<file path="src/rtl/fe_prefetch_if.sv">
// Front-end prefetch bus bundle.
// Groups the redirect, instruction-memory and decode-side signals of fe_prefetch.
//   master : the prefetcher (drives o_*, samples i_*)
//   slave  : the environment (execute stage, instruction memory, decode)
// Signals:
//   i_branch/i_branch_addr        redirect request and target
//   o_mem_req/o_mem_addr          instruction memory request
//   i_mem_gnt                     request accepted this cycle
//   i_mem_rvalid/i_mem_rdata      in-order response
//   o_valid/o_pc/o_instr          queue head towards decode
//   i_ready                       decode accepts head
interface fe_prefetch_if #(
  parameter int unsigned ADDR_W  = 32,
  parameter int unsigned INSTR_W = 32
);
  logic               i_branch;
  logic [ADDR_W-1:0]  i_branch_addr;
  logic               o_mem_req;
  logic [ADDR_W-1:0]  o_mem_addr;
  logic               i_mem_gnt;
  logic               i_mem_rvalid;
  logic [INSTR_W-1:0] i_mem_rdata;
  logic               o_valid;
  logic [ADDR_W-1:0]  o_pc;
  logic [INSTR_W-1:0] o_instr;
  logic               i_ready;

  modport master (
    input  i_branch, i_branch_addr, i_mem_gnt, i_mem_rvalid, i_mem_rdata, i_ready,
    output o_mem_req, o_mem_addr, o_valid, o_pc, o_instr
  );

  modport slave (
    output i_branch, i_branch_addr, i_mem_gnt, i_mem_rvalid, i_mem_rdata, i_ready,
    input  o_mem_req, o_mem_addr, o_valid, o_pc, o_instr
  );
endinterface

</file>
<file path="src/rtl/fe_prefetch.sv">
// Instruction prefetch unit.
// Issues sequential fetch requests while credit (queued + in-flight < DEPTH) allows,
// buffers in-order responses in a DEPTH-entry {pc, instr} queue and presents the head
// to decode. A branch flushes the queue and marks every earlier in-flight response
// for discard.
// Ports:
//   clk    rising-edge clock
//   clr_n  asynchronous active-low reset
//   bus    fe_prefetch_if.master (redirect, memory and decode signals)
// Configuration:
//   FE_BRANCH_BYPASS_EN  when defined, the branch target is requested in the branch
//                        cycle itself instead of one cycle later.
module fe_prefetch #(
  parameter int unsigned       ADDR_W   = 32,
  parameter int unsigned       INSTR_W  = 32,
  parameter int unsigned       DEPTH    = 4,
  parameter logic [ADDR_W-1:0] RESET_PC = '0
) (
  input  logic          clk,
  input  logic          clr_n,
  fe_prefetch_if.master bus
);

  localparam int unsigned       PtrW   = $clog2(DEPTH);
  localparam int unsigned       CntW   = PtrW + 1;
  localparam logic [ADDR_W-1:0] PcInc  = ADDR_W'(INSTR_W / 8);
  localparam logic [CntW:0]     DepthS = (CntW + 1)'(DEPTH);

  logic [ADDR_W-1:0]  f_pc_q, f_pc_d;
  // PC of the next response that will be kept; responses arrive in request order.
  logic [ADDR_W-1:0]  resp_pc_q, resp_pc_d;
  logic [PtrW-1:0]    rd_ptr_q, rd_ptr_d;
  logic [PtrW-1:0]    wr_ptr_q, wr_ptr_d;
  logic [CntW-1:0]    count_q, count_d;
  logic [CntW-1:0]    out_cnt_q, out_cnt_d;
  logic [CntW-1:0]    disc_cnt_q, disc_cnt_d;
  logic [ADDR_W-1:0]  pc_q    [DEPTH];
  logic [ADDR_W-1:0]  pc_d    [DEPTH];
  logic [INSTR_W-1:0] instr_q [DEPTH];
  logic [INSTR_W-1:0] instr_d [DEPTH];

  logic credit;
  logic mem_req;
  logic mem_fire;
  logic valid;
  logic pop;
  logic push;

  always_comb begin
    credit = ({1'b0, count_q} + {1'b0, out_cnt_q}) < DepthS;
`ifdef FE_BRANCH_BYPASS_EN
    // The queue is flushed in the branch cycle, so only in-flight requests use credit.
    mem_req         = clr_n & (bus.i_branch ? (out_cnt_q < CntW'(DEPTH)) : credit);
    bus.o_mem_addr  = (clr_n & bus.i_branch) ? bus.i_branch_addr : f_pc_q;
`else
    mem_req         = clr_n & credit & ~bus.i_branch;
    bus.o_mem_addr  = f_pc_q;
`endif
    bus.o_mem_req = mem_req;
    mem_fire      = mem_req & bus.i_mem_gnt;
    valid         = (count_q != '0) & ~bus.i_branch;
    bus.o_valid   = valid;
    bus.o_pc      = pc_q[rd_ptr_q];
    bus.o_instr   = instr_q[rd_ptr_q];
    pop           = valid & bus.i_ready;
    push          = bus.i_mem_rvalid & ~bus.i_branch & (disc_cnt_q == '0);
  end

  always_comb begin
    f_pc_d     = f_pc_q;
    resp_pc_d  = resp_pc_q;
    rd_ptr_d   = rd_ptr_q;
    wr_ptr_d   = wr_ptr_q;
    count_d    = count_q;
    out_cnt_d  = out_cnt_q;
    disc_cnt_d = disc_cnt_q;
    pc_d       = pc_q;
    instr_d    = instr_q;

    if (bus.i_branch) begin
      count_d    = '0;
      rd_ptr_d   = '0;
      wr_ptr_d   = '0;
      // Everything already in flight is stale; a response landing now is dropped here.
      disc_cnt_d = out_cnt_q - CntW'(bus.i_mem_rvalid);
      // mem_fire can only be set here with the bypass enabled; that request is kept.
      out_cnt_d  = out_cnt_q - CntW'(bus.i_mem_rvalid) + CntW'(mem_fire);
      f_pc_d     = mem_fire ? bus.i_branch_addr + PcInc : bus.i_branch_addr;
      resp_pc_d  = bus.i_branch_addr;
    end else begin
      out_cnt_d = out_cnt_q + CntW'(mem_fire) - CntW'(bus.i_mem_rvalid);
      if (mem_fire) begin
        f_pc_d = f_pc_q + PcInc;
      end
      if (bus.i_mem_rvalid && (disc_cnt_q != '0)) begin
        disc_cnt_d = disc_cnt_q - 1'b1;
      end
      if (push) begin
        pc_d[wr_ptr_q]    = resp_pc_q;
        instr_d[wr_ptr_q] = bus.i_mem_rdata;
        wr_ptr_d          = wr_ptr_q + 1'b1;
        resp_pc_d         = resp_pc_q + PcInc;
      end
      if (pop) begin
        rd_ptr_d = rd_ptr_q + 1'b1;
      end
      count_d = count_q + CntW'(push) - CntW'(pop);
    end
  end

  always_ff @(posedge clk or negedge clr_n) begin
    if (!clr_n) begin
      f_pc_q     <= RESET_PC;
      resp_pc_q  <= RESET_PC;
      rd_ptr_q   <= '0;
      wr_ptr_q   <= '0;
      count_q    <= '0;
      out_cnt_q  <= '0;
      disc_cnt_q <= '0;
      for (int i = 0; i < DEPTH; i++) begin
        pc_q[i]    <= '0;
        instr_q[i] <= '0;
      end
    end else begin
      f_pc_q     <= f_pc_d;
      resp_pc_q  <= resp_pc_d;
      rd_ptr_q   <= rd_ptr_d;
      wr_ptr_q   <= wr_ptr_d;
      count_q    <= count_d;
      out_cnt_q  <= out_cnt_d;
      disc_cnt_q <= disc_cnt_d;
      pc_q       <= pc_d;
      instr_q    <= instr_d;
    end
  end

endmodule

</file>
<file path="src/flat_wrapper.sv">
// flat-port wrapper written by rule: the top's interface ports become plain ports
module fe_prefetch_flat 
#(
  parameter int unsigned       ADDR_W   = 32,
  parameter int unsigned       INSTR_W  = 32,
  parameter int unsigned       DEPTH    = 4,
  parameter logic [ADDR_W-1:0] RESET_PC = '0
)
  (clk, clr_n, bus_i_branch, bus_i_branch_addr, bus_i_mem_gnt, bus_i_mem_rvalid, bus_i_mem_rdata, bus_i_ready, bus_o_mem_req, bus_o_mem_addr, bus_o_valid, bus_o_pc, bus_o_instr);
  fe_prefetch_if #(.ADDR_W(ADDR_W), .INSTR_W(INSTR_W)) bus_i ();
  input  logic clk;
  input  logic clr_n;
  input wire logic [$bits(bus_i.i_branch)-1:0] bus_i_branch;
  input wire logic [$bits(bus_i.i_branch_addr)-1:0] bus_i_branch_addr;
  input wire logic [$bits(bus_i.i_mem_gnt)-1:0] bus_i_mem_gnt;
  input wire logic [$bits(bus_i.i_mem_rvalid)-1:0] bus_i_mem_rvalid;
  input wire logic [$bits(bus_i.i_mem_rdata)-1:0] bus_i_mem_rdata;
  input wire logic [$bits(bus_i.i_ready)-1:0] bus_i_ready;
  output wire logic [$bits(bus_i.o_mem_req)-1:0] bus_o_mem_req;
  output wire logic [$bits(bus_i.o_mem_addr)-1:0] bus_o_mem_addr;
  output wire logic [$bits(bus_i.o_valid)-1:0] bus_o_valid;
  output wire logic [$bits(bus_i.o_pc)-1:0] bus_o_pc;
  output wire logic [$bits(bus_i.o_instr)-1:0] bus_o_instr;
  assign bus_i.i_branch = bus_i_branch;
  assign bus_i.i_branch_addr = bus_i_branch_addr;
  assign bus_i.i_mem_gnt = bus_i_mem_gnt;
  assign bus_i.i_mem_rvalid = bus_i_mem_rvalid;
  assign bus_i.i_mem_rdata = bus_i_mem_rdata;
  assign bus_i.i_ready = bus_i_ready;
  assign bus_o_mem_req = bus_i.o_mem_req;
  assign bus_o_mem_addr = bus_i.o_mem_addr;
  assign bus_o_valid = bus_i.o_valid;
  assign bus_o_pc = bus_i.o_pc;
  assign bus_o_instr = bus_i.o_instr;
  fe_prefetch #(.ADDR_W(ADDR_W), .INSTR_W(INSTR_W), .DEPTH(DEPTH), .RESET_PC(RESET_PC)) u_core (.clk(clk), .clr_n(clr_n), .bus(bus_i));
endmodule
</file>
<file path="config.mk">
export PLATFORM = ihp-sg13g2
export DESIGN_NAME = fe_prefetch_flat
export DESIGN_NICKNAME = d
export VERILOG_FILES = /design/src/rtl/fe_prefetch_if.sv /design/src/rtl/fe_prefetch.sv /design/src/flat_wrapper.sv
export SDC_FILE = /design/constraint.sdc
export NUM_CORES = 1
export LEC_CHECK = 0
export ABC_AREA = 1
export BUFFER_PORTS_ARGS = -buffer_cell sg13g2_buf_2
export CORE_ASPECT_RATIO = 1.1
export CORE_MARGIN = 25
export CORE_UTILIZATION = 30
export CTS_CLUSTER_DIAMETER = 30
export CTS_CLUSTER_SIZE = 5
export DETAILED_ROUTE_END_ITERATION = 8
export GPL_TIMING_DRIVEN = 0
export PLACE_DENSITY = 0.47
export SYNTH_ARGS = -nofsm -noshare
export SYNTH_HDL_FRONTEND = slang
export SYNTH_SLANG_ARGS = --single-unit
</file>
<file path="constraint.sdc">
create_clock -name clk -period 2.8 [get_ports clk]
set_input_delay 0.56 -clock clk [delete_from_list [all_inputs] [get_ports clk]]
set_output_delay 0.56 -clock clk [all_outputs]
set_load 0.01 [all_outputs]
</file>
After elaboration in Yosys (flattened, before gate mapping)

Cells that the tools add are included.
W data, S select, Z words.

Memories: 0
Bits in writable memories: 0
Input port bits: 70
Output and inout bits: 98
Register bits: 333
Logic and storage cells: 75
Bits in latches: 0
ROM bits: 0

Bitwise operators: 10
Reduce and logical (&&, ||, !) cells: 10
Shifts and indexed selects: 0
Equal/unequal tests: 0
$add $sub $neg: 13
Magnitude comparators: 4
Divide/modulo/power cells: 0
Multiply operators: 0
Mux-type cells: 23

Operators with widths:

| kind                    | number |
|---|---|
| $mux W32                | 10 |
| $bwmux W128             | 2 |
| $bmux W32 S2            | 2 |
| $add A32 B3 Y32 const B | 3 |
| $demux W32 S2           | 1 |
| $mux W3                 | 4 |
| $add A3 B1 Y3           | 3 |
| $sub A3 B1 Y3           | 3 |
| $mux W2                 | 4 |
| $reduce_bool A2 Y1      | 4 |
| $and A1 B1 Y1           | 7 |
| $ge A3 B3 Y1 const B    | 2 |
| $not A2 Y3              | 2 |
| $reduce_bool A3 Y1      | 2 |
| $add A2 B1 Y2 const B   | 2 |
| $add A3 B3 Y4           | 1 |
| $lt A4 B3 Y1 const B    | 1 |
| $logic_not A3 Y1        | 1 |
| $lt A3 B1 Y1 const B    | 1 |
| $sub A3 B1 Y3 const B   | 1 |
| $logic_and A1 B1 Y1     | 2 |
| $reduce_and A2 Y1       | 1 |
| $not A1 Y1              | 1 |

Longest topological paths before layout

Gate-level depths: netlist of run 1.

Word-level depth: 8
Depth in mapped cells: 20
Gate-level depth less buffers: 19

Least setup slack after synthesis of run 1

OpenSTA, ideal clock, no wires.

Path type: input port to flip-flop
From: in bus_i_branch
To: reg u_core.resp_pc_q[29]
Setup slack: 249 ps
Buffers on the path: 2
Stages on the path: 19
Setup time: 123 ps
Data required time: 2,677 ps
Data arrival time: 2,428 ps
Cell sequence: buf_8 > nor2_1 > nand3_1 > nor3_1 > buf_8 > nand4_1 > nor3_2 > nand4_1 > nor3_2 > nand3_1 > nor2_1 > nand2_2 > nor2b_1 > nand2_1 > nor3_2 > a21oi_1 > nor2_2 > nor2_1 > a21oi_1

Cells in the longest elaborated chain, start to end: 4
Elaborated cells on any way between the ends: 5
Classes of those cells: mux (1); bitwise (3); reduce/logical (1)

Ends and longest elaborated chain:

| what                                | line               | source |
|---|---|---|
| start: declaration                  | flat_wrapper.sv:13 | `input wire logic [$bits(bus_i.i_branch)-1:0] bus_i_branch;` |
| $not A1 Y1 (no source line)         | -                  |  |
| $and A1 B1 Y1 (2 in series)         | fe_prefetch.sv:66  | `push = bus.i_mem_rvalid & ~bus.i_branch & (disc_cnt_q == '0);` |
| $reduce_bool A2 Y1 (no source line) | -                  |  |
| end signal: assignment              | fe_prefetch.sv:126 | `resp_pc_q <= resp_pc_d;` |
| end: declaration                    | fe_prefetch.sv:31  | `logic [ADDR_W-1:0] resp_pc_q, resp_pc_d;` |

Parallel ways exist; a longest one is shown, timed or not.
A chain may end at the register's enable or synchronous reset.

Final worst setup path of run 1

From: reg u_core.f_pc_q[3], in the netlist u_core.bus.o_mem_addr[3]
To: reg u_core.f_pc_q[31], in the netlist u_core.bus.o_mem_addr[31]

Cells in the longest elaborated chain, start to end: 3

Ends and longest elaborated chain:

| what                     | line               | source |
|---|---|---|
| start: declaration       | fe_prefetch.sv:29  | `logic [ADDR_W-1:0] f_pc_q, f_pc_d;` |
| start signal: assignment | fe_prefetch.sv:125 | `f_pc_q <= f_pc_d;` |
| $add A32 B3 Y32          | fe_prefetch.sv:93  | `f_pc_d = f_pc_q + PcInc;` |
| $mux W32                 | fe_prefetch.sv:92  | `if (mem_fire) begin` |
| $mux W32                 | fe_prefetch.sv:80  | `if (bus.i_branch) begin` |

No other way between the ends. The select of a mux whose other input is x is not followed.

==> results summary, run 1 <==
The clock group share of total power came out at 42.6%. Derived from the worst setup path, the maximum achievable clock frequency is ~380 MHz. For this run, the detailed router's first-pass iteration total came to 4. For this run, design rule violations remaining after detail routing come to 0. The total power density per cell area is 561 mW/mm^2. For this run, the number of Yosys warnings is 1. The fraction of the cycle the final worst path needs came out at 95.1%. The clock latency of the later-clocked register in the worst-skew pair came out at about 0.33 ns. The number of global-route vias before repair came out at 16,000. The global-route wire length before repair came out at ~120,000 um.

From bottom edge to top edge, the die measures 376 um. The final clock skew is 0.00692 ns. The pin count of the biggest net entering global routing came out at 17. In this run the deepest clock path goes through 3 buffers.

The number of tap instances came out at 0. The first routing iteration left 839 violations. The startpoint identified for the worst register-to-register timing path is u_core.bus.o_mem_addr[3]$_DFFE_PN0P_. Synthesis produced a netlist with a net count of 1,937. STA classifies the critical path startpoint as a flip-flop.

The number of hold violations in the final report is 0. The number of antenna violations at the first check in global routing is 0. The average wire per standard cell is between 30 and 40 um. The number of cells on the worst reg-to-reg path is 19. In this run, distinct cell masters in the synthesized netlist total 28. The register bit count reported by yosys came out at 331. The net total in the final layout is 2,474. The antenna diode count is 0. The detailed router placed 15,200 vias in this run.

Internal power comes to 0.0167 W. The initial core utilization came out at about 31%. The critical path is of the reg2reg type. The synthesized area is 0.0290 sq mm. The portion of total power attributed to sequential cells is 41.2%. CTS built an H-tree with a depth of 4. The cell area after placement came out at 0.0318 sq mm.

The number of vias per cell after detailed routing came out at 6.13. The post-synthesis instance total is around 1,900. The number of clock sinks came out at between 300 and 400.

The number of buffers inserted during clock tree synthesis came out at 125. The leakage component of the power is 3780 nW. The proportion of layout cells with a drive suffix above 1 came out at 16.0%. The I/O pin count is roughly 170. The flow ran to the end, but the final reports show violations.

TritonCTS built the clock tree. The cell area after layout came out at 0.0389 sq mm. In the synthesized netlist the dominant register cell turns out to be dfrbpq_1. The final max-slew violation count was 0. In this run the power spent charging and discharging nets is 0.00515 W.

The worst setup path is captured at a flip-flop. Summed over all nets, wire length on Metal3 after detailed routing comes to 41,200 um. The arrival time of data at the critical path endpoint came out at 2.87 ns. The hold path startpoint is u_core.pc_q[39]$_DFFE_PN0P_. The cell sitting at the root of the clock tree is a buf_16. For the finished layout, the period the worst path requires is ~2.7 ns. The relative max-transition margin came out at 85.3%. In this run switching power makes up 23.6% of total power. The congestion estimate from routability-driven global placement came to between 0.5 and 0.6.

The endpoint identified for the worst register-to-register timing path is u_core.bus.o_mem_addr[31]$_DFFE_PN0P_. The total Metal4 wirelength after detailed routing is 2120 um. The total overflow left after global routing is 0.

The number of instances on the worst hold path is 2. The worst hold path terminates at u_core.pc_q[39]$_DFFE_PN0P_. Max-cap violations in this run came to 0.

The highest fanout seen on the critical path came out at 5. The standard cell core area is 0.0950 sq mm. The total chip power came out at approximately 0.022 W. The max-fanout violation count came out at 1. The mean cell area of the mapped netlist came out at 15.5 sq um.

Clock-pin slew was measured on the worst setup and hold paths at 0.02 ns. The path category of the worst min-delay check is reg2reg. The count of buffers added on input and output ports is 166.

The count of final setup violators came out at 0. The sum of routed wire segments on Metal2 is 41,400 um. Data on the critical path is required at its endpoint by roughly 3.0 ns. The overall die area is approximately 0.13 sq mm. The half-perimeter wire length of the detailed placement result is 63,800 um. The initialized floorplan defines between 80 and 90 standard-cell rows. The final reports fail on max-fanout violations.

The area added between synthesis and finish came out at 34.2%. The actual transition at the worst max-transition pin came out at 0.368 ns. The remaining antenna violation count is 0. The register-to-register setup slack came out at around 0.14 ns.

The x dimension of the die is 346 um. The worst vdd rail ir drop is 7.76 mV. The sequential-to-total area share from yosys stat came out at 56.0%. The total wirelength of the detailed-routed design is ~85,000 um. The overall track demand over capacity in global routing is around 8.3%. The part of the power in combinational logic is 16.3%.
power groups by stage:
stage	Sequential, W	Combinational, W	Clock, W
5_1_grt	0.00909	0.00401	0.00956
2_1_floorplan	0.00890	0.00190	0
3_3_place_gp	0.00909	0.00336	0
4_1_cts	0.00898	0.00362	0.00932
3_5_place_dp	0.00901	0.00357	0
6_report	0.00899	0.00355	0.00929
worst max-delay path, stage by stage (launching register included):
cell      delay, ns
dfrbpq_1       0.22
nand2_2        0.07
nor2_2         0.08
nand2_2        0.08
nor2_2         0.09
nand3_1        0.15
nor3_2         0.16
nand4_1        0.15
buf_2          0.12
nor3_2         0.13
nand4_1        0.15
buf_2          0.12
nor3_2         0.13
nand4_1        0.12
buf_4          0.12
nor4_2         0.19
nand2_2        0.15
o21ai_1        0.13
nand3_1        0.11
nand2_2        0.04
logic make-up (layout without fill, tap and decap cells):
family	after synthesis	count (layout)	synth area share [%]
flops	331	331	56.0
simple gates	676	676	18.2
xor+xnor	17	17	0.852
compound gates	578	578	18.9
buf+inv	264	880	6.07
mux	1	1	0.0626
repair_timing:
action / 4_1_cts / 5_1_grt
cloned: 0 / 0
pin swaps: 9 / 30
hold buffers: 0 / 0
gates resized for setup: 24 / 11
setup buffers: 40 / 33
endpoints found under the setup margin: 52 / 30
synthesized netlist by cell type (5+ instances only):
cell type	count	area (sq um)
buf_1	123	893
nand2b_1	8	72.6
a21o_1	7	88.9
inv_1	130	708
nand2_1	466	3380
nand2_2	9	98.0
nor3_2	12	196
nand3_1	18	163
nor2_2	7	76.2
and2_1	5	45.4
a22oi_1	102	1110
xor2_1	6	87.1
xnor2_1	11	160
nor3_1	32	290
nor2b_1	5	45.4
a21oi_1	173	1570
dfrbpq_1	331	16200
nand4_1	10	109
o21ai_1	293	2660
nor2_1	101	733
routing by layer:
layer	global-route usage, %	part of all wire, %
Metal3	14.7	49
Metal4	0.0674	2.5
Metal5	0	0.022
Metal2	18.9	49
per-stage QoR:
stage / worst slack, ns / instances / TNS (ns) / hold WS (ns) / util, %
CTS: 0.00578 / 2459 / 0 / 0.287 / 40.8
finish: 0.138 / 2483 / 0 / 0.285 / 40.9
global route: -0.0756 / 2483 / -0.169 / 0.299 / 40.9
global placement: -4.00 / 2033 / -925.51 / 0.278 / 32.1
detailed placement: -1.74 / 2215 / -60.13 / 0.281 / 33.5
floorplan: 0.249 / 1867 / 0 / 0.268 / -
worst max-delay path by stage:
| stage | startpoint | end | slack [ns] | cells after the start |
|---|---|---|---|---|
| final | u_core.bus.o_mem_addr[3]$_DFFE_PN0P_ | u_core.bus.o_mem_addr[31]$_DFFE_PN0P_ | 0.14 | 19 |
| after global routing | u_core.resp_pc_q[3]$_DFFE_PN0P_ | u_core.resp_pc_q[31]$_DFFE_PN0P_ | -0.08 | 19 |
| after CTS | clr_n | u_core.resp_pc_q[28]$_DFFE_PN0P_ | 0.006 | 23 |
| after detailed placement | clr_n | u_core.bus.o_mem_addr[28]$_DFFE_PN0P_ | -1.74 | 24 |
| after global placement | clr_n | u_core.bus.o_mem_addr[28]$_DFFE_PN0P_ | -4.00 | 19 |
| after floorplan | bus_i_branch | u_core.resp_pc_q[29]$_DFFE_PN0P_ | 0.25 | 19 |
state kept, by name, indices dropped and copies added, names as in the netlist, 3 cells and up:
| register | cells |
|---|---|
| u_core.instr_q | 128 |
| u_core.pc_q | 128 |
| u_core.bus.o_mem_addr | 31 |
| u_core.resp_pc_q | 31 |
| u_core.count_q | 3 |
| u_core.disc_cnt_q | 3 |
| u_core.out_cnt_q | 3 |
cell usage in the layout, fill, tap and decap left out:
cell type / synthesis / layout
nand2_1: 466 / 463
buf_1: 123 / 359
dfrbpq_1: 331 / 330
o21ai_1: 293 / 293
a21oi_1: 173 / 172
buf_2: 1 / 170
inv_1: 130 / 168
buf_16: 0 / 132
a22oi_1: 102 / 102
nor2_1: 101 / 97
inv_2: 3 / 36
nor3_1: 32 / 29
nand3_1: 18 / 18
nor3_2: 12 / 15
nand2_2: 9 / 12
xnor2_1: 11 / 11
nor2_2: 7 / 11
nand4_1: 10 / 10
buf_8: 3 / 9
nand2b_1: 8 / 8
a21o_1: 7 / 7
buf_4: 4 / 6
xor2_1: 6 / 6
and2_1: 5 / 5
nor2b_1: 5 / 4
a221oi_1: 3 / 3
nor2b_2: 1 / 2
nor4_2: 2 / 2
a21oi_2: 0 / 1
mux2_1: 1 / 1
dfrbpq_2: 0 / 1
layout make-up:
cell class | instances | area, sq um
fillers | 5922 | 56100
multi-input cells | 1272 | 11100
clock inverters | 71 | 443
inverters | 133 | 733
clock buffers | 135 | 5990
plain buffers | 131 | 1030
flip-flops and latches | 331 | 16200
repair buffers | 410 | 3410
(Power assumes the default switching activity.)
==> inputs of run 2 (changes only) <==
--- a/config.mk
+++ b/config.mk
@@ -6,7 +6,7 @@
 export NUM_CORES = 1
 export LEC_CHECK = 0
 export ABC_AREA = 1
-export BUFFER_PORTS_ARGS = -buffer_cell sg13g2_buf_2
+export BUFFER_PORTS_ARGS = -buffer_cell sg13g2_buf_1
 export CORE_ASPECT_RATIO = 1.1
 export CORE_MARGIN = 25
 export CORE_UTILIZATION = 30
==> run 2 against run 1 <==
Net effect: the run still ends with max-fanout violations unresolved; fmax increased by 1.2%; power increased by 13%; clock skew increased by 0.00075 ns; clock power increased by 31%; utilization increased by 1.6 points; count of clock-buffer cells in the layout increased by 48; largest cell class unchanged; non-clock buffer count decreased by 29; sequential share of layout area decreased by 1.6 points.
==> results summary, run 2 (synthesized netlist as in run 1, its figures left out) <==
STA classifies the critical path endpoint as an output pin. Clock-pin slew was measured on the worst setup and hold paths at 0.02 ns. TritonCTS built the clock tree. The top cell types in the final layout, fill and taps aside, are buf_1 (496), nand2_1 (464), dfrbpq_1 (331). The number of vias per cell after detailed routing came out at 6.15. The worst hold slack after final layout came out at around 0.29 ns.

From synthesis to final layout, the design area changed by 39.6%. The end point of the critical path is bus_o_instr[0]. Entering global routing, the biggest net connects 17 pins. The largest registers in the layout are u_core.instr_q x128, u_core.pc_q x128. The leakage component of the power is 3720 nW. The count of final setup violators is 0.

The most common library cell in the layout ignoring fill and taps is buf_1. The register-to-register setup slack is about 0.19 ns. Data on the critical path is required at its endpoint by 2.24 ns. The final reports fail on max-fanout violations.

The number of antenna violations at the first check in global routing came out at 0. The initial utilization of the core area, before any placement, comes to 30.5%. Clock tree synthesis found a total of 331 sinks.

The final critical path takes up 94.0% of the cycle. The routed design could run at a clock period as short as about 2.6 ns. The overall die area is 0.130 sq mm. The number of levels the H-tree was split into is 5. The final max-slew violation count is 0. The antenna diode count is 0. The actual transition at the worst max-transition pin came out at 0.353 ns. After clock tree synthesis, the flow added hold-fix buffers numbering 0. The x dimension of the die is roughly 350 um. The total number of vias came out at about 15,000. The placer's final routability congestion estimate came out at 0.518. Before CTS, the worst setup slack after placement is -1.72 ns. The standard cell core area is 0.0950 sq mm.

The worst vdd rail ir drop is 15.0 mV. The max-fanout violation count came out at 1. The total overflow reported by the global router came out at 0. The iteration count of the initial detailed-routing pass is 5. The arrival time of data at the critical path endpoint came out at approximately 2.1 ns. The worst setup path is launched from a flip-flop. Global routing used 8.35% of the available tracks across all layers. In this run the clock root is driven by a buf_16. In the final layout, the share of cells above drive strength 1 is 10.7%. The clock arrives with 0.00768 ns of skew. During tapcell insertion the tool placed 0 well taps. After detailed routing, the average wire length per cell comes to 34.2 um. The end of the worst register-to-register path is u_core.bus.o_mem_addr[31]$_DFFE_PN0P_. Along the worst path, the maximum fanout reaches 8. The number of hold violations in the final report was 0.

The die height came out at 376 um. The type of the worst setup path is reg2out. The net total in the final layout came out at ~2,500. Across the run, the number of max-cap violations was 0. The total wirelength of the detailed-routed design came out at between 80,000 and 90,000 um. After detailed placement, the total cell area comes to 0.0315 sq mm.

The total chip power came out at 0.0246 W. The setup TNS is 0 ns. The number of cells on the worst reg-to-reg path came out at 19.

For the worst-skew pair, the clock arrives at the later sink with an insertion delay of 0.38 ns. The total power density per cell area came out at roughly 610 mW/mm^2. The number of buffers inserted during clock tree synthesis is roughly 160.

The maximum clock insertion buffer count is 4. The I/O pin count came out at 168. The number of I/O port buffers came out at approximately 170.

The number of global-route vias before repair came out at about 16,000. The cell area after layout came out at 0.0404 sq mm. The most critical setup path has its startpoint at u_core.rd_ptr_q[0]$_DFFE_PN0P_. Detailed placement ended at an HPWL of 63,700 um. The peak clock frequency supported by timing came out at 380 MHz. The worst hold path belongs to the class reg2reg. The remaining antenna violation count came out at 0. In this run the critical register-to-register path is launched from u_core.bus.o_mem_addr[3]$_DFFE_PN0P_. The number of cell rows is 85. The global-route wire length before repair came out at 124,000 um. The relative max-transition margin is 85.9%.

After the first detailed-routing iteration, the DRC count stood at around 800. The post-route worst setup slack is between 0.15 and 0.2 ns. The run finished, with violations left. In the routed design, unresolved DRC markers number 0.
## run 2: cell count changes in the layout (fill, tap and decap cells not counted)
cell      change
buf_2       -166
buf_1       +137
buf_16       +48
inv_2        -11
inv_1         -3
dfrbpq_1      +1
dfrbpq_2      -1
nand2_1       +1
nand2_2       -1
nor2_1        +1
nor2_2        -1
## run 2: critical path, cell delays in order, from the launching register on
cell      delay [ns]
dfrbpq_1        0.16
buf_1           0.10
inv_1           0.07
buf_1           0.13
buf_1           0.28
buf_1           0.21
buf_1           0.26
nand2_1         0.11
a22oi_1         0.21
buf_1           0.16
## run 2: report_power, final
group	switching, W	internal [W]
Sequential	0.000510	0.00848
Clock	0.00285	0.00938
Combinational	0.00223	0.00115
## run 2: final cells by class
cell class | count | area (sq um)
buffer | 131 | 1030
multi-input combinational | 1272 | 11100
sequential | 331 | 16200
fill | 5829 | 54600
inverter | 133 | 731
clock inverter | 57 | 348
timing repair buffer | 381 | 2900
clock buffer | 183 | 8170
## run 2: routing by layer
layer | vias up | track usage [%] | wire length [um]
Metal1 | 7720 | - | -
Metal2 | 7254 | 18.8 | 41100
Metal3 | 332 | 14.9 | 41600
Metal4 | 2 | 0.0578 | 2330
Metal5 | - | 0 | 25
## run 2: what timing repair did
| action | CTS | global route |
|---|---|---|
| resized for setup | 18 | 9 |
| cloned | 0 | 0 |
| hold endpoints to repair | 0 | 0 |
| setup endpoints to repair | 50 | 22 |
| setup buffers | 10 | 26 |
| pin swaps | 12 | 25 |
## run 2: worst min path at each step
stage / endpoint / cells past startpoint / slack (ns) / startpoint
floorplan: u_core.instr_q[100]$_DFFE_PN0P_ / 2 / 0.27 / u_core.instr_q[100]$_DFFE_PN0P_
global placement: u_core.pc_q[107]$_DFFE_PN0P_ / 2 / 0.28 / u_core.pc_q[107]$_DFFE_PN0P_
detailed placement: u_core.instr_q[7]$_DFFE_PN0P_ / 2 / 0.28 / u_core.instr_q[7]$_DFFE_PN0P_
CTS: u_core.pc_q[121]$_DFFE_PN0P_ / 2 / 0.29 / u_core.pc_q[121]$_DFFE_PN0P_
global route: u_core.pc_q[45]$_DFFE_PN0P_ / 2 / 0.30 / u_core.pc_q[45]$_DFFE_PN0P_
finish: u_core.instr_q[100]$_DFFE_PN0P_ / 2 / 0.29 / u_core.instr_q[100]$_DFFE_PN0P_
## run 2: metrics by stage
stage	instances	util, %
2_1_floorplan	1867	-
3_3_place_gp	2033	31.8
3_5_place_dp	2215	33.2
4_1_cts	2463	42.3
5_1_grt	2488	42.6
6_report	2488	42.6
==> inputs of run 3 (changes only) <==
--- a/config.mk
+++ b/config.mk
@@ -7,14 +7,12 @@
 export LEC_CHECK = 0
 export ABC_AREA = 1
 export BUFFER_PORTS_ARGS = -buffer_cell sg13g2_buf_1
-export CORE_ASPECT_RATIO = 1.1
 export CORE_MARGIN = 25
 export CORE_UTILIZATION = 30
 export CTS_CLUSTER_DIAMETER = 30
 export CTS_CLUSTER_SIZE = 5
 export DETAILED_ROUTE_END_ITERATION = 8
 export GPL_TIMING_DRIVEN = 0
-export PLACE_DENSITY = 0.47
 export SYNTH_ARGS = -nofsm -noshare
 export SYNTH_HDL_FRONTEND = slang
 export SYNTH_SLANG_ARGS = --single-unit
==> run 3 against run 2 <==
Net effect: design area is 7.5% lower; setup slack better by 0.0020 ns; critical path type is now reg2reg; routed wire length shrank 5.4%; sequential power hardly changed; sequential cell count did not move; worst hold slack improved by 0.0015 ns; utilization fell by 3.1 points; largest power group is now registers; largest cell class unchanged; the flow still finishes with violations (max-fanout violations); highest routed layer unchanged.
==> results summary, run 3 (synthesized netlist as in run 1, its figures left out) <==
The number of design-rule violations left by the first detailed-router iteration is 943. Dividing the final minimum period by the clock period gives 93.9%. The most common library cell in the layout ignoring fill and taps is buf_1.

The count of nets left with antenna violations once routing finished came out at 0. The number of antenna violations at the first check in global routing is 0. The peak clock frequency supported by timing came out at 380 MHz. The count of final setup violators came out at 0.

The number of remaining DRC errors is 0. The launch point of the critical path is u_core.bus.o_mem_addr[3]$_DFFE_PN0P_. The highest fanout seen on the critical path is 5. The global-route wire length before repair came out at 119,000 um.

The kind of end point of the critical path is a flip-flop. The overall track demand over capacity in global routing came out at 7.86%. The run finished, with violations left. The delay of the slowest cell on the worst path came out at 0.23 ns. TritonCTS built the clock tree. The total wirelength of the detailed-routed design is 80,400 um. The standard cell core area came out at 0.0949 sq mm. The antenna diode count is 0.

Entering global routing, the biggest net connects 17 pins. The path class of the tightest hold or removal check is reg2reg. The die is 361 um tall. The Metal3 routing resource usage after global routing came out at between 10% and 20%. The average wire per standard cell is 33.4 um. The worst vdd rail ir drop came out at 8.06 mV. The final max-slew violation count came out at 0. The number of hold violations in the final report came out at 0. The layer with the highest usage after global routing is Metal2. The top cell family by delay on the critical path is simple AND/OR/NAND/NOR gates.

The half-perimeter wire length of the detailed placement result is approximately 61,000 um. For this run, the post-layout net count is ~2,400. The number of instances in the placed design is roughly 2,200.

The total chip power came out at 0.0206 W. Dividing total power by cell area gives a power density of between 500 and 600 mW/mm^2. The global-route track usage on Metal4 came out at less than 1%. The total overflow reported by the global router is 0. The clock passes through at most 3 buffers. The x dimension of the die came out at 361 um. The arrival time of data at the critical path endpoint is 2.82 ns. The initial core utilization came out at 30.5%. The I/O pin count came out at 168. CTS placed an instance of buf_16 at the clock tree root.

By startpoint and endpoint, the worst setup path is classified as reg2reg. The buffers plus inverters on the worst setup path is 2. The hold path startpoint is u_core.pc_q[121]$_DFFE_PN0P_. The count of max-cap constraint violations is 0.

The number of global-route vias before repair came out at 16,000. The number of hold buffers added after CTS was 0. The initialized floorplan defines 81 standard-cell rows. The standard cell with the maximum stage delay on the critical path is dfrbpq_1.

The max-fanout violation count is 1. The H-tree generated during clock tree synthesis spans 4 levels. The number of vias per cell after detailed routing is 6.38. The required time of the critical path came out at 3.00 ns.

The checks that failed: max-fanout violations. Buffers placed on the I/O ports in this run total 166. The routed layout has 15,400 vias. The signal on the critical path passes through nand2_2 -> nor2_2 -> nand2_2 -> nor2_2 -> nand3_1 -> nor3_2 -> nand4_1 -> nor3_2 -> nand4_1 -> buf_2 -> nor3_2 -> nand4_1 -> buf_4 -> nor4_2 -> nand2_2 -> nand2_1 -> nand2_2 -> nor2_2 -> nor2_2 -> nor2b_2. The count of placed standard cells in the final layout, fillers left out came out at 2,410. Global routing used 16.0% of the available Metal2 tracks. The clock latency of the later-clocked register in the worst-skew pair came out at 0.33 ns.

The number of buffers inserted during clock tree synthesis came out at 100. The worst pin sits at a relative slew slack of 87.3%. The placed instances occupy a cell area of 0.0315 sq mm. The time the final worst path needs with I/O delays and setup came out at 2.63 ns. The worst hold slack after final layout is 0.287 ns. The proportion of layout cells with a drive suffix above 1 is 8.17%.

The top cell types in the final layout, fill and taps aside, are buf_1 (501), nand2_1 (463), dfrbpq_1 (331). For the final database, setup skew stands at 0.0161 ns. The actual transition at the worst max-transition pin came out at 0.319 ns. The cell area after layout came out at ~0.037 sq mm. The area added between synthesis and finish is 29.2%. The number of clock sinks came out at 331.

The overall die area came out at roughly 0.13 sq mm. The congestion estimate from routability-driven global placement came to 0.539. The origin of the critical flop-to-flop path is u_core.bus.o_mem_addr[3]$_DFFE_PN0P_. The leakage component of the power came out at about 3900 nW. The flow inserted 0 tap cells. The clock transition at the register clock pins on the worst setup and hold paths after CTS came out at 0.02 ns. The iteration count of the initial detailed-routing pass is 5. The largest registers in the layout are u_core.instr_q x128, u_core.pc_q x128. The worst setup path is launched from a flip-flop.
## run 3: power breakdown
part / internal [W] / total (W) / switching, W
combinational: 0.00115 / 0.00345 / 0.00230
clock: 0.00604 / 0.00817 / 0.00214
sequential: 0.00847 / 0.00900 / 0.000532
## run 3: stage by stage
step | setup slack, ns | TNS (ns) | utilization (%)
after floorplan | 0.249 | 0 | -
after global placement | -7.29 | -2293.99 | 31.8
after detailed placement | -1.36 | -39.84 | 33.2
after CTS | 0.0290 | 0 | 39.3
after global routing | -0.0118 | -0.0295 | 39.4
final | 0.171 | 0 | 39.4
## run 3: routing by layer
layer,wire (um),share of wire [%],vias up
Metal1,-,-,7550
Metal2,34400,43,7283
Metal3,42100,52,539
Metal4,3430,4.3,12
Metal5,438,0.54,-
## run 3: what timing repair did
action	4_1_cts	5_1_grt
setup buffers	24	20
hold endpoints to repair	0	0
pin swaps	11	25
endpoints found under the setup margin	40	29
resized for setup	16	13
## run 3: worst register-to-register path, stage delays in order, from the launching register on
cell	delay, ns
dfrbpq_1	0.23
nand2_2	0.07
nor2_2	0.09
nand2_2	0.09
nor2_2	0.11
nand3_1	0.14
nor3_2	0.17
nand4_1	0.20
nor3_2	0.17
nand4_1	0.13
buf_2	0.12
nor3_2	0.13
nand4_1	0.12
buf_4	0.12
nor4_2	0.19
nand2_2	0.15
nand2_1	0.07
nand2_2	0.05
nor2_2	0.07
nor2_2	0.04
nor2b_2	0.05
## run 3: area by class of cell
cell class              instances  area [sq um]
clock buffers                 119          5270
inverters                     133           731
flip-flops and latches        331         16200
clock inverters                39           234
plain buffers                 131          1030
fillers                      5796         57500
repair buffers                385          2880
multi-input cells            1272         11100
## run 3: worst paths after layout
path / endpoint / slack (ns) / cells after the start
min: u_core.pc_q[121]$_DFFE_PN0P_ / 0.29 / 2
max: u_core.bus.o_mem_addr[30]$_DFFE_PN0P_ / 0.17 / 20
max in group asynchronous: u_core.pc_q[68]$_DFFE_PN0P_ / 1.37 / 5
max reg2reg: u_core.bus.o_mem_addr[30]$_DFFE_PN0P_ / 0.17 / 20
min reg2reg: u_core.pc_q[121]$_DFFE_PN0P_ / 0.29 / 2
min in group asynchronous: u_core.bus.o_mem_addr[5]$_DFFE_PN0P_ / 0.52 / 2
